## src/rtl/k12a_io_mailbox.sv

```systemverilog
// K12a IO-bus mailbox: answers in/out strobes and buffers bytes between the core and an
// external host through an RX FIFO (host->CPU) and a TX FIFO (CPU->host).
module k12a_io_mailbox #(
  parameter int   DEPTH_LOG2 = 3,
  parameter logic PORT_HI    = 1'b0
) (
  input  logic       clock,
  input  logic       reset_n,
  input  logic [2:0] io_addr,
  input  logic       io_load,
  input  logic       io_store,
  input  logic [7:0] data_in,
  output logic [7:0] data_out,
  output logic       data_out_en,
  output logic       wake,
  input  logic [7:0] host_rx_data,
  input  logic       host_rx_valid,
  output logic       host_rx_ready,
  output logic [7:0] host_tx_data,
  output logic       host_tx_valid,
  input  logic       host_tx_ready
);

  localparam int DEPTH = 1 << DEPTH_LOG2;
  localparam int CNT_W = DEPTH_LOG2 + 1;
  localparam logic [CNT_W-1:0]      FULL_COUNT = CNT_W'(DEPTH);
  localparam logic [CNT_W-1:0]      CNT_ONE    = CNT_W'(1);
  localparam logic [DEPTH_LOG2-1:0] PTR_ONE    = (DEPTH_LOG2)'(1);

  localparam logic [1:0] REG_RXDATA = 2'd0;
  localparam logic [1:0] REG_STATUS = 2'd1;
  localparam logic [1:0] REG_TXDATA = 2'd2;
  localparam logic [1:0] REG_CTRL   = 2'd3;

  logic [7:0]            rx_mem [DEPTH];
  logic [7:0]            tx_mem [DEPTH];
  logic [DEPTH_LOG2-1:0] rx_wr_ptr_reg, rx_rd_ptr_reg, tx_wr_ptr_reg, tx_rd_ptr_reg;
  logic [CNT_W-1:0]      rx_count_reg, tx_count_reg;
  logic                  rx_unf_reg, tx_ovf_reg;
  logic [1:0]            ctrl_reg;

  logic       sel, cpu_rd, cpu_wr;
  logic [1:0] reg_addr;
  logic       rx_nonempty, rx_full, tx_nonempty, tx_full;
  logic       rx_push, rx_pop, rx_unf_set;
  logic       tx_push, tx_pop, tx_wr_req, tx_ovf_set;
  logic       status_wr, ctrl_wr;
  logic [7:0] status;

  // A simultaneous load+store is treated as a store: the read side effects are suppressed.
  assign sel      = (io_addr[2] == PORT_HI);
  assign reg_addr = io_addr[1:0];
  assign cpu_rd   = io_load & sel & ~io_store;
  assign cpu_wr   = io_store & sel;

  assign rx_nonempty = (rx_count_reg != '0);
  assign rx_full     = (rx_count_reg == FULL_COUNT);
  assign tx_nonempty = (tx_count_reg != '0);
  assign tx_full     = (tx_count_reg == FULL_COUNT);

  assign rx_push    = host_rx_valid & ~rx_full;
  assign rx_pop     = cpu_rd & (reg_addr == REG_RXDATA) & rx_nonempty;
  assign rx_unf_set = cpu_rd & (reg_addr == REG_RXDATA) & ~rx_nonempty;

  // A write into a full TX FIFO is dropped even if the host frees a slot on the same edge.
  assign tx_pop     = tx_nonempty & host_tx_ready;
  assign tx_wr_req  = cpu_wr & (reg_addr == REG_TXDATA);
  assign tx_push    = tx_wr_req & ~tx_full;
  assign tx_ovf_set = tx_wr_req & tx_full;

  assign status_wr = cpu_wr & (reg_addr == REG_STATUS);
  assign ctrl_wr   = cpu_wr & (reg_addr == REG_CTRL);
  assign status    = {2'b00, tx_ovf_reg, rx_unf_reg, tx_full, tx_nonempty, rx_full, rx_nonempty};

  assign host_rx_ready = ~rx_full;
  assign host_tx_valid = tx_nonempty;
  assign host_tx_data  = tx_nonempty ? tx_mem[tx_rd_ptr_reg] : 8'h00;
  assign wake          = (ctrl_reg[0] & rx_nonempty) | (ctrl_reg[1] & ~tx_nonempty);
  assign data_out_en   = io_load & sel;

  always_comb begin
    data_out = 8'h00;
    if (data_out_en) begin
      unique case (reg_addr)
        REG_RXDATA: data_out = rx_nonempty ? rx_mem[rx_rd_ptr_reg] : 8'h00;
        REG_STATUS: data_out = status;
        REG_TXDATA: data_out = 8'h00;
        REG_CTRL:   data_out = {6'b000000, ctrl_reg};
        default:    data_out = 8'h00;
      endcase
    end
  end

  // Storage arrays carry no reset; emptiness is defined entirely by the counts.
  always_ff @(posedge clock) begin
    if (rx_push) rx_mem[rx_wr_ptr_reg] <= host_rx_data;
    if (tx_push) tx_mem[tx_wr_ptr_reg] <= data_in;
  end

  always_ff @(posedge clock or negedge reset_n) begin
    if (!reset_n) begin
      rx_wr_ptr_reg <= '0;
      rx_rd_ptr_reg <= '0;
      rx_count_reg  <= '0;
      tx_wr_ptr_reg <= '0;
      tx_rd_ptr_reg <= '0;
      tx_count_reg  <= '0;
      rx_unf_reg    <= 1'b0;
      tx_ovf_reg    <= 1'b0;
      ctrl_reg      <= 2'b00;
    end else begin
      if (rx_push) rx_wr_ptr_reg <= rx_wr_ptr_reg + PTR_ONE;
      if (rx_pop)  rx_rd_ptr_reg <= rx_rd_ptr_reg + PTR_ONE;
      if (rx_push && !rx_pop)      rx_count_reg <= rx_count_reg + CNT_ONE;
      else if (!rx_push && rx_pop) rx_count_reg <= rx_count_reg - CNT_ONE;

      if (tx_push) tx_wr_ptr_reg <= tx_wr_ptr_reg + PTR_ONE;
      if (tx_pop)  tx_rd_ptr_reg <= tx_rd_ptr_reg + PTR_ONE;
      if (tx_push && !tx_pop)      tx_count_reg <= tx_count_reg + CNT_ONE;
      else if (!tx_push && tx_pop) tx_count_reg <= tx_count_reg - CNT_ONE;

      // Setting a sticky flag beats a write-1-to-clear on the same edge.
      if (rx_unf_set)                      rx_unf_reg <= 1'b1;
      else if (status_wr && data_in[4])    rx_unf_reg <= 1'b0;
      if (tx_ovf_set)                      tx_ovf_reg <= 1'b1;
      else if (status_wr && data_in[5])    tx_ovf_reg <= 1'b0;

      if (ctrl_wr) ctrl_reg <= data_in[1:0];
    end
  end

endmodule

```

## config.mk

```make
export PLATFORM = asap7
export DESIGN_NAME = k12a_io_mailbox
export DESIGN_NICKNAME = d
export VERILOG_FILES = /design/src/rtl/k12a_io_mailbox.sv
export SDC_FILE = /design/constraint.sdc
export NUM_CORES = 1
export LEC_CHECK = 0
export BUFFER_PORTS_ARGS = -buffer_cell BUFx2_ASAP7_75t_R
export CORE_ASPECT_RATIO = 1.25
export CORE_UTILIZATION = 57
export CORNER = TC
export CTS_BUF_LIST = BUFx8_ASAP7_75t_R
export DETAILED_ROUTE_END_ITERATION = 8
export PLACE_DENSITY = 0.86
export RECOVER_POWER = 25
export SLEW_MARGIN = 30
export SYNTH_ARGS = -nofsm -noshare
export SYNTH_HDL_FRONTEND = slang
export SYNTH_SLANG_ARGS = --single-unit
```

## constraint.sdc

```tcl
# times in ps, capacitances in fF
create_clock -name clock -period 360 [get_ports clock]
set_input_delay 36 -clock clock [delete_from_list [all_inputs] [get_ports clock]]
set_output_delay 36 -clock clock [all_outputs]
set_load 1 [all_outputs]
```

# After elaboration in Yosys (flattened, before gate mapping)
# Memory sizes are Yosys's and may differ from the RTL's.
# Index checks and enable logic that the tools add are counted.
[op_classes]
n_addsub = 8
n_eq_ne = 5
mux = 16
n_bitwise = 22
n_reduce_logical = 17
[op_table]
columns = ["cell", "n"]
rows = [
  ["$pmux W8 S4", 1],
  ["$mux W8", 3],
  ["$mux W4", 4],
  ["$and A1 B1 Y1", 15],
  ["$add A3 B1 Y3 const B", 4],
  ["$add A4 B1 Y4 const B", 2],
  ["$eq A4 B4 Y1 const B", 2],
  ["$mux W1", 8],
  ["$reduce_bool A2 Y1", 4],
  ["$reduce_bool A4 Y1", 2],
  ["$sub A4 B1 Y4 const B", 2],
  ["$logic_and A1 B1 Y1", 6],
  ["$not A1 Y1", 6],
  ["$eq A2 B2 Y1 const B", 2],
  ["$logic_not A1 Y1", 4],
  ["$eq A2 B1 Y1 const B", 1],
  ["$logic_not A2 Y1", 1],
  ["$or A1 B1 Y1", 1],
]
[totals]
reg_bits = 24
ram_bits = 128
input_bits = 25
n_memories = 2
[memory_table]
columns = ["name", "depth", "word_bits", "read_ports", "rd_ports_with_merged_regs", "wr", "line_no", "source"]
rows = [
  ["rx_mem", 8, 8, 1, 0, 1, "35", "logic [7:0] rx_mem [DEPTH];"],
  ["tx_mem", 8, 8, 1, 0, 1, "36", "logic [7:0] tx_mem [DEPTH];"],
]

# Depth between registers and ports, before layout
# Gate-level depths: netlist (run 1).
[logic_depth]
depth_word = 8
ltp_mapped = 12
mapped_depth_nobuf = 11

# Least setup slack after synthesis (run 1)
# OpenSTA, ideal clock, no wires.
[synth_path]
path_type = "reg2reg"
start = "register tx_count_reg[0]"
end = "register tx_count_reg[3]"
arrival_ps = 375.9
required_time_ps = 341.1
path_slack_ps = -34.8
stages_incl_launch_ff = 12
path_buffers = 1
period_less_slack_ps = 394.8
path_cell_list = "DFFASRHQNx1 -> AND4x1 -> BUFx2 -> OR3x1 -> INVx1 -> FAx1 -> INVx1 -> FAx1 -> INVx1 -> OA211x2 -> AO21x1 -> XNOR2x2"
[synth_between]
elab_chain_len = 6
elab_cells_between_ends = 14
[synth_rtl]
columns = ["element", "line_no", "source"]
rows = [
  ["start: declaration", "38", "logic [CNT_W-1:0] rx_count_reg, tx_count_reg;"],
  ["start signal: assignment", "119", "if (tx_push && !tx_pop) tx_count_reg <= tx_count_reg + CNT_ONE;"],
  ["start signal: assignment", "120", "else if (!tx_push && tx_pop) tx_count_reg <= tx_count_reg - CNT_ONE;"],
  ["parallel branches: the longest is 6 deep, another holds $sub A4 B1 Y4", "n/a", ""],
]
# Several ways; the timed one is not identified. The select of a mux whose other input is x is not followed.
# A chain may end at the register's enable or synchronous reset.

# Final worst setup path (run 1)
[layout_path]
start = "register rx_rd_ptr_reg[0]"
end = "output data_out[1]"
[layout_between]
elab_chain_len = 4
[layout_rtl]
columns = ["element", "line_no", "source"]
rows = [
  ["start: declaration", "37", "logic [DEPTH_LOG2-1:0] rx_wr_ptr_reg, rx_rd_ptr_reg, tx_wr_ptr_reg, tx_rd_ptr_reg;"],
  ["start signal: assignment", "113", "if (rx_pop) rx_rd_ptr_reg <= rx_rd_ptr_reg + PTR_ONE;"],
  ["$mem_v2 Z8 W8", "n/a", ""],
  ["$mux W8", "85", "REG_RXDATA: data_out = rx_nonempty ? rx_mem[rx_rd_ptr_reg] : 8'h00;"],
  ["$pmux W8 S4", "84", "unique case (reg_addr)"],
  ["$mux W8", "83", "if (data_out_en) begin"],
  ["end: declaration", "13", "output logic [7:0] data_out,"],
]
# Every way passes these cells.

==> results of run 1 <==
Yosys cell counts:
| master | count |
|---|---|
| OR2x2_ASAP7_75t_R | 4 |
| OR5x1_ASAP7_75t_R | 7 |
| AO33x2_ASAP7_75t_R | 1 |
| INVx1_ASAP7_75t_R | 84 |
| XOR2x2_ASAP7_75t_R | 2 |
| AND3x1_ASAP7_75t_R | 27 |
| BUFx12f_ASAP7_75t_R | 2 |
| NAND3x1_ASAP7_75t_R | 2 |
| AND4x1_ASAP7_75t_R | 8 |
| XNOR2x2_ASAP7_75t_R | 13 |
| NAND2x1_ASAP7_75t_R | 132 |
| OR4x1_ASAP7_75t_R | 3 |
| DFFASRHQNx1_ASAP7_75t_R | 24 |
| AO32x1_ASAP7_75t_R | 4 |
| NOR3x1_ASAP7_75t_R | 1 |
| BUFx2_ASAP7_75t_R | 39 |
| DFFHQNx1_ASAP7_75t_R | 128 |
| BUFx6f_ASAP7_75t_R | 6 |
| OR3x1_ASAP7_75t_R | 36 |
| OAI21x1_ASAP7_75t_R | 8 |
| FAx1_ASAP7_75t_R | 3 |
| AO21x1_ASAP7_75t_R | 75 |
| INVx3_ASAP7_75t_R | 1 |
| OA211x2_ASAP7_75t_R | 56 |
| NOR2x1_ASAP7_75t_R | 54 |
| BUFx3_ASAP7_75t_R | 16 |
| OA21x2_ASAP7_75t_R | 81 |
| TIEHIx1_ASAP7_75t_R | 1 |
| OAI22x1_ASAP7_75t_R | 3 |
| AND2x2_ASAP7_75t_R | 15 |
worst max-delay path, stage by stage, from the launching register on:
cell and delay, ps:
DFFASRHQNx1_ASAP7_75t_R 67, BUFx6f_ASAP7_75t_R 27, BUFx12f_ASAP7_75t_R 22, NAND2x1_ASAP7_75t_R 9, OA211x2_ASAP7_75t_R 37, OR3x1_ASAP7_75t_R 29
AO33x2_ASAP7_75t_R 39, BUFx2_ASAP7_75t_R 21
per-layer routing:
metal | up-vias | GRT usage, %
M3 | 499 | 21.9
M5 | 0 | 2.72
M2 | 3927 | 20.9
M4 | 55 | 2.06
M6 | 0 | 0
M1 | 2879 | -
M7 | - | 0
report_power, final:
| part | internal (uW) | switching, uW |
|---|---|---|
| combinational | 672 | 520 |
| sequential | 913 | 185 |
| clock | 197 | 202 |
cell families (layout without fill, tap and decap cells):
logic type,count (synthesis),count (layout)
buf+inv,148,204
other cells,1,24
simple gates,289,289
compound gates,228,228
xor+xnor,15,15
fa+ha+maj,3,3
flops,152,152
placed cells by master, fill, tap and decap left out, types with 31 or more instances in the layout:
cell type and instances:
DFFHQNx1_ASAP7_75t_R 128, NOR2x1_ASAP7_75t_R 54, BUFx3_ASAP7_75t_R 31, INVx1_ASAP7_75t_R 82
BUFx2_ASAP7_75t_R 47, AO21x1_ASAP7_75t_R 75, OA211x2_ASAP7_75t_R 56, OA21x2_ASAP7_75t_R 81
OR3x1_ASAP7_75t_R 36, NAND2x1_ASAP7_75t_R 132
area by class of cell:
class	instances	area, um2
Sequential cell	152	46.4
Multi-Input combinational cell	535	52.2
Clock inverter	13	1.39
Fill cell	883	66.3
Timing Repair Buffer	87	7.58
Tap cell	112	3.27
Clock buffer	19	3.32
Tie cell	24	1.05
Inverter	85	3.79
path summary, 6_finish.rpt:
check	start	endpoint	depth (start not counted)
worst max-delay path	rx_rd_ptr_reg[0]$_DFFE_PN0P_	data_out[1]	7
worst min-delay path	reset_n	rx_rd_ptr_reg[0]$_DFFE_PN0P_	2
worst max register to register	tx_count_reg[3]$_DFFE_PN0P_	tx_count_reg[3]$_DFFE_PN0P_	11
worst min register to register	rx_unf_reg$_DFFE_PN0P_	rx_unf_reg$_DFFE_PN0P_	1
max in group asynchronous	reset_n	tx_wr_ptr_reg[2]$_DFFE_PN0P_	2
min in group clock	host_rx_data[2]	rx_mem[2][2]$_DFFE_PP_	2
stage by stage:
stage               setup TNS, ps  power (uW)
finish                          0        2690
global placement                0        2250
CTS                             0        2660
global route                -3.26        2770
detailed placement              0        2260
floorplan                   -16.1        2110
what timing repair did:
action	CTS	global route
setup buffers	1	3
hold buffers	1	0
cloned	0	3
gates resized for setup	4	9
pin swaps	0	1
setup endpoints to repair	8	9
endpoints found under the hold margin	24	0
==> run metrics, run 1 <==
TritonCTS clock tree built; required time worst endpoint around 320 ps; number of setup violations in the final report 0; total wire length between 2000 and 2500 um; I/O pins between 40 and 50; worst-margin pin slew between 150 and 200 ps; Iter 0 DRT Violations 167; area share of and/or/nand/nor cells after synthesis 23.9%; placed cells between 900 and 1000; combinational family with the most area after synthesis simple AND/OR/NAND/NOR gates; overall die height approximately 17 um; maximum fanout encountered on the critical timing path 10; adder-cell share of the synthesized area less than 1%; length of routed M3 wiring roughly 1100 um; Fin Hold WS approximately 2.6 ps; worst rel slew slack a little under half; GR Overflow Total 0; number of pins exceeding their max-slew limit in the final report 0; largest net degree at the start of global routing 50; row cnt 56; number of sinks on the clock net between 150 and 200; data arrival time at the worst-slack endpoint around 320 ps; portion of synthesized cell area occupied by the leading cell type between 30% and 40%; clock root buffer BUFx8_ASAP7_75t_R; via count of the first global-routing pass between 6000 and 7000; Clock H-tree levels 4; maximum clock frequency approximately 2800 MHz; DRT Pass-1 Iters 6; diode insertion count for antenna repair 0; placeable core region between 150 and 200 um2; worst min path class in -> async; Clock Skews roughly 3.9 ps; status complete, no violations; final cell count without fillers approximately 1000; xor-xnor portion of the synthesized cell area 2.23%; per-cell via count in the routed design 7.17; Port Buffer Count between 40 and 50; proportion of synthesized chip area in sequential cells a little over two fifths; # nets final 930; min Tclk post-route 354 ps; post-CTS clock slew at the launch and capture registers of the worst setup and hold paths 18 ps; Mapped Area between 100 and 150 um2; full die area roughly 250 um2; Place WS 14.4 ps; Leakage 0.0978 uW; worst reg2reg setup slack approximately 15 ps; M4 layer wire length in the routed design around 200 um; uppermost signal routing layer after detailed routing M5; Compound-Gate Fraction of Synth Area 21.6%; final hold violation count 0; synthesized instance count 836; Final HPWL DP 1320 um; register bit count reported by yosys 152; worst ir drop on vdd between 0.005 and 0.006 V; average footprint of a synthesized cell 0.129 um2; Max Root-Sink Buffers 2; final weighted congestion of routability-driven global placement approximately 0.55; Antenna Nets Post-Route 0; power density of the placed cells 22600 mW/mm2; Synth area leaders DFFHQNx1_ASAP7_75t_R, NAND2x1_ASAP7_75t_R, DFFASRHQNx1_ASAP7_75t_R; TritonCTS buffer count 17; average detailed-routed wire length per instance between 1.5 and 2 um; Initial Util about three fifths; layout cell share with drive strength beyond 1 about a third; first-pass GRT wire length between 3000 and 4000 um; share of the core filled with cells in the final layout 64.2%; Warnings, synthesis 1; PnR worst setup slack 6.22 ps; clock latency on the worst-skew pair 62 ps; max-capacitance violation count 0; category of the most critical setup path reg -> out; Yosys top cell by area DFFHQNx1_ASAP7_75t_R; wl on M2 691 um; final period utilization a little over nine tenths; post-route design area 119 um2; total global routing track utilization about a tenth; startpoint type of the worst setup path register; area overhead of the layout relative to synthesis 10.2%; vias after detailed routing 7360; largest registers in the final layout rx_mem x64, tx_mem x64; detailed-route DRC error count 0; CP Capture Type output pin; area of placed instances 113 um2; Die Width about 14 um; number of distinct library cells after synthesis 30
(Power assumes the default switching activity.)
==> inputs of run 2 (changes only) <==
--- a/config.mk
+++ b/config.mk
@@ -6,12 +6,13 @@
 export NUM_CORES = 1
 export LEC_CHECK = 0
 export BUFFER_PORTS_ARGS = -buffer_cell BUFx2_ASAP7_75t_R
+export CAP_MARGIN = 20
 export CORE_ASPECT_RATIO = 1.25
 export CORE_UTILIZATION = 57
 export CORNER = TC
 export CTS_BUF_LIST = BUFx8_ASAP7_75t_R
 export DETAILED_ROUTE_END_ITERATION = 8
-export PLACE_DENSITY = 0.86
+export PLACE_DENSITY_LB_ADDON = 0.12
 export RECOVER_POWER = 25
 export SLEW_MARGIN = 30
 export SYNTH_ARGS = -nofsm -noshare
==> run metrics, run 2 (synthesis gave the netlist of run 1 again) <==
status complete, no violations; category of the most critical setup path reg -> out; worst ir drop on vdd between 0.004 and 0.005 V; GR Overflow Total 0; capture point of the worst reg-to-reg path tx_count_reg[3]$_DFFE_PN0P_; startpoint type of the worst setup path register; maximum clock frequency 2820 MHz; Port Buffer Count 44; per-cell via count in the routed design around 7.1; via count of the first global-routing pass roughly 6700; DRT Pass-1 Iters 4; setup repair after global routing missed its margin yes; Final HPWL DP 1400 um; placeable core region about 190 um2; diode insertion count for antenna repair 0; total wire length 2100 um; TritonCTS clock tree built; layout cell share with drive strength beyond 1 between 30% and 40%; cells on worst reg2reg path 11; clock root buffer BUFx8_ASAP7_75t_R; net load switching power 905 uW; share of the core filled with cells in the final layout roughly 64%; Die Width about 14 um; largest net degree at the start of global routing between 60 and 70; number of sinks on the clock net roughly 150; post-CTS clock slew at the launch and capture registers of the worst setup and hold paths roughly 18 ps; largest registers in the final layout rx_mem x64, tx_mem x64; Worst Hold Launch host_rx_data[7]; Clk network pwr share between 10 and 15%; startpoint of the lowest-slack register-to-register path tx_count_reg[3]$_DFFE_PN0P_; vias after detailed routing 7299; area overhead of the layout relative to synthesis 10.2%; source of the critical timing path rx_rd_ptr_reg[0]$_DFFE_PN0P_; timing endpoint of the critical path data_out[1]; Clock Skews around 4.6 ps; worst reg2reg setup slack about 12 ps; Layout fillers approximately 980; maximum fanout encountered on the critical timing path 8; final hold violation count 0; area of the multi-input gates about 52 um2; detailed-route DRC error count 0; worst rel slew slack between 50% and 60%; min Tclk post-route 354 ps; Max Root-Sink Buffers 2; # nets final 931; Iter 0 DRT Violations ~180; full die area around 250 um2; required time worst endpoint roughly 320 ps; most used cells in the layout excluding fill and tap cells NAND2x1_ASAP7_75t_R, DFFHQNx1_ASAP7_75t_R, INVx1_ASAP7_75t_R, OA21x2_ASAP7_75t_R, AO21x1_ASAP7_75t_R; TritonCTS buffer count 17; final cell count without fillers roughly 1000; average detailed-routed wire length per instance around 2.0 um; total global routing track utilization roughly a tenth; CP Capture Type output pin; switching share of power approximately 34%; Clock H-tree levels 4; clock latency on the worst-skew pair between 60 and 70 ps; placed cells 986; most common library cell in the layout ignoring fill and taps NAND2x1_ASAP7_75t_R; worst min path class in -> reg; portion of total power attributed to sequential cells just over 40%; final period utilization 98.4%; max-capacitance violation count 0; final weighted congestion of routability-driven global placement roughly 0.56; area taken by flip-flops and latches about 46 um2; number of setup violations in the final report 0; I/O pins 45; worst-margin pin slew between 150 and 200 ps; row cnt 56; data arrival time at the worst-slack endpoint approximately 320 ps; number of pins exceeding their max-slew limit in the final report 0; first-pass GRT wire length about 3300 um; power density of the placed cells roughly 23000 mW/mm2; overall die height ~17 um; Leakage roughly 0.098 uW; Initial Util between 50% and 60%; combinational power share 44.9%; Fin Hold WS 4.16 ps; Final Total Pwr approximately 2700 uW; cell-internal power 1790 uW; Antenna Nets Post-Route 0
run 2: cell count changes in the layout (fill, tap and decap cells not counted), sizes merged:
cell,before,now
BUF,106,107
CKINVDC,1,0
INV,97,98
run 2: layer usage:
| layer | global-route usage [%] | vias to the layer above | wire length (um) |
|---|---|---|---|
| M7 | 0 | - | 0 |
| M6 | 0 | 0 | 0 |
| M5 | 2.54 | 0 | 41 |
| M4 | 2.88 | 57 | 148 |
| M3 | 23.8 | 346 | 1170 |
| M2 | 20.8 | 4015 | 742 |
| M1 | - | 2881 | - |
run 2: final cells by class:
class,instances,share of cell area (%)
clock buffer,19,2.79
inverter,85,3.22
clock inverter,13,0.832
timing repair buffer,88,6.68
tap,112,2.74
tie,24,0.881
sequential,152,39.0
multi-input combinational,535,43.9
run 2: worst min path at each step:
stage | slack [ps] | endpoint | cells after the start
floorplan | 15 | ctrl_reg[0]$_DFFE_PN0P_ | 0
global placement | 57 | rx_count_reg[1]$_DFFE_PN0P_ | 1
detailed placement | 56 | rx_count_reg[3]$_DFFE_PN0P_ | 1
CTS | 0.8 | rx_count_reg[3]$_DFFE_PN0P_ | 2
global route | 0.1 | rx_mem[5][7]$_DFFE_PP_ | 2
finish | 4 | rx_mem[4][7]$_DFFE_PP_ | 2
run 2: critical path, cell delays in order, from the launching register on:
cell and delay, ps:
DFFASRHQNx1_ASAP7_75t_R 67, BUFx6f_ASAP7_75t_R 27, BUFx12f_ASAP7_75t_R 21, NAND2x1_ASAP7_75t_R 8, OA211x2_ASAP7_75t_R 37, OR3x1_ASAP7_75t_R 32
AO33x2_ASAP7_75t_R 40, BUFx3_ASAP7_75t_R 20
run 2: per-stage QoR:
stage,TNS [ps],setup slack [ps],area (um2)
3_5_place_dp,0,12.8,113
3_3_place_gp,0,19.5,113
5_1_grt,-13.4,-4.30,119
2_1_floorplan,-16.1,-16.1,109
6_report,0,5.71,119
4_1_cts,-9.22,-3.33,118
run 2: power by group through the flow:
stage / combinational [uW] / sequential [uW] / clock [uW]
floorplan: 1010 / 1100 / 0
global placement: 1140 / 1110 / 0
detailed placement: 1150 / 1110 / 0
CTS: 1170 / 1100 / 387
global route: 1260 / 1110 / 402
finish: 1210 / 1100 / 386
run 2: what timing repair did:
item / CTS / global route
setup endpoints to repair: 6 / 13
hold endpoints to repair: 24 / 3
hold buffers: 1 / 1
resized for setup: 7 / 20
pin swaps: 0 / 11
cloned: 2 / 2
setup buffers: 2 / 2
==> inputs of run 3 (changes only) <==
--- a/config.mk
+++ b/config.mk
@@ -8,7 +8,7 @@
 export BUFFER_PORTS_ARGS = -buffer_cell BUFx2_ASAP7_75t_R
 export CAP_MARGIN = 20
 export CORE_ASPECT_RATIO = 1.25
-export CORE_UTILIZATION = 57
+export CORE_UTILIZATION = 25
 export CORNER = TC
 export CTS_BUF_LIST = BUFx8_ASAP7_75t_R
 export DETAILED_ROUTE_END_ITERATION = 8
==> run metrics, run 3 (synthesis gave the netlist of run 1 again) <==
status complete, no violations; largest net degree at the start of global routing 67; area overhead of the layout relative to synthesis 12.6%; total wire length around 2600 um; most common library cell in the layout ignoring fill and taps NAND2x1_ASAP7_75t_R; layout cell share with drive strength beyond 1 about 33%; post-route design area 122 um2; worst min path class in -> reg; TritonCTS clock tree built; DRT Pass-1 Iters 3; final hold violation count 0; CP Capture Type output pin; overall die height 25.2 um; max-capacitance violation count 0; detailed-route DRC error count 0; worst rel slew slack 66.7%; area of placed instances roughly 120 um2; # nets final 943; number of setup violations in the final report 0; most used cells in the layout excluding fill and tap cells NAND2x1_ASAP7_75t_R, DFFHQNx1_ASAP7_75t_R, INVx1_ASAP7_75t_R, OA21x2_ASAP7_75t_R, AO21x1_ASAP7_75t_R; maximum clock frequency around 2900 MHz; number of sinks on the clock net between 150 and 200; row cnt 85; Place WS between 20 and 25 ps; diode insertion count for antenna repair 0; Clock H-tree levels 4; Port Buffer Count 44; Final HPWL DP roughly 1700 um; final period utilization 97.3%; post-CTS clock slew at the launch and capture registers of the worst setup and hold paths approximately 18 ps; full die area ~520 um2; Die Width between 20 and 25 um; per-cell via count in the routed design approximately 6.6; Max Root-Sink Buffers 2; I/O pins between 40 and 50; clock root buffer BUFx8_ASAP7_75t_R; final cell count without fillers between 1000 and 1500; final weighted congestion of routability-driven global placement around 0.54; placeable core region about 430 um2; setup repair after global routing missed its margin yes; via count of the first global-routing pass ~6700; category of the most critical setup path reg -> out; Leakage a little under 0.1 uW; largest registers in the final layout rx_mem x64, tx_mem x64; worst-margin pin slew 107 ps; Initial Util 25.4%; startpoint type of the worst setup path register; PnR worst setup slack about 10 ps; required time worst endpoint between 300 and 400 ps; Fin Hold WS around 5 ps; total global routing track utilization under 10%; worst ir drop on vdd around 0.0039 V; Clock Skews 5.10 ps; Antenna Nets Post-Route 0; number of pins exceeding their max-slew limit in the final report 0; GR Overflow Total 0; first-pass GRT wire length around 3900 um; maximum fanout encountered on the critical timing path 6; clock latency on the worst-skew pair 66 ps; placed cells between 1000 and 1500; TritonCTS buffer count 17; min Tclk post-route around 350 ps; average detailed-routed wire length per instance ~2.4 um; vias after detailed routing 7204; Final Total Pwr between 2000 and 3000 uW; power density of the placed cells between 20000 and 25000 mW/mm2; Iter 0 DRT Violations around 130; data arrival time at the worst-slack endpoint roughly 310 ps
-- run 3: changes by cell type in the layout (fill, tap and decap cells not counted), moves of 2 or more --
cell,previous run,this run
BUFx2_ASAP7_75t_R,47,56
BUFx6f_ASAP7_75t_R,4,7
INVx5_ASAP7_75t_R,3,0
BUFx3_ASAP7_75t_R,30,32
INVx2_ASAP7_75t_R,5,7
-- run 3: area by class of cell --
| class | count | area [um2] |
|---|---|---|
| tie | 24 | 1.05 |
| fill | 2017 | 303 |
| sequential | 152 | 46.4 |
| multi-input combinational | 535 | 52.3 |
| clock inverter | 12 | 0.991 |
| inverter | 85 | 3.82 |
| tap | 170 | 4.96 |
| clock buffer | 18 | 3.15 |
| timing repair buffer | 100 | 9.01 |
-- run 3: repair_timing --
item,in CTS,in global routing
pin swaps,0,2
gates resized for setup,12,13
hold buffers,6,0
cloned,3,1
setup buffers,3,4
endpoints found under the hold margin,36,0
endpoints found under the setup margin,13,14
-- run 3: worst paths after layout --
path	end	cells after the start	startpoint	slack, ps
worst max-delay path	data_out[0]	8	rx_rd_ptr_reg[1]$_DFFE_PN0P_	10
worst min-delay path	rx_mem[1][4]$_DFFE_PP_	2	host_rx_data[4]	5
worst max register to register	tx_count_reg[3]$_DFFE_PN0P_	11	tx_count_reg[3]$_DFFE_PN0P_	21
worst min register to register	tx_ovf_reg$_DFFE_PN0P_	1	tx_ovf_reg$_DFFE_PN0P_	59
max in group asynchronous	rx_rd_ptr_reg[2]$_DFFE_PN0P_	4	reset_n	278
min in group asynchronous	rx_rd_ptr_reg[0]$_DFFE_PN0P_	3	reset_n	14
-- run 3: critical path, cell delays in order, from the launching register on --
cell	delay (ps)
DFFASRHQNx1_ASAP7_75t_R	59
BUFx6f_ASAP7_75t_R	24
BUFx12f_ASAP7_75t_R	19
NAND2x1_ASAP7_75t_R	8
OA211x2_ASAP7_75t_R	35
OR3x1_ASAP7_75t_R	32
AO21x1_ASAP7_75t_R	23
AND3x1_ASAP7_75t_R	21
BUFx3_ASAP7_75t_R	20
-- run 3: power breakdown --
| group | total [uW] | switching, uW | internal [uW] |
|---|---|---|---|
| registers | 1090 | 179 | 914 |
| logic | 1240 | 546 | 698 |
| clock network | 368 | 189 | 179 |
-- run 3: metrics by stage --
step / setup TNS [ps] / utilization, %
2_1_floorplan: -16.1 / -
3_3_place_gp: 0 / 27.1
3_5_place_dp: 0 / 27.1
4_1_cts: 0 / 28.4
5_1_grt: -3.74 / 28.6
6_report: 0 / 28.6
-- run 3: per-layer routing --
| layer | routed length [um] | GRT usage (%) | vias to the layer above | share of wire [%] |
|---|---|---|---|---|
| M1 | - | - | 2903 | - |
| M5 | 48 | 1.78 | 0 | 1.8 |
| M2 | 1090 | 13.3 | 4073 | 42 |
| M4 | 104 | 1.54 | 38 | 4.0 |
| M6 | 0 | 0 | 0 | 0 |
| M3 | 1360 | 13.4 | 190 | 52 |
| M7 | 0 | 0 | - | 0 |
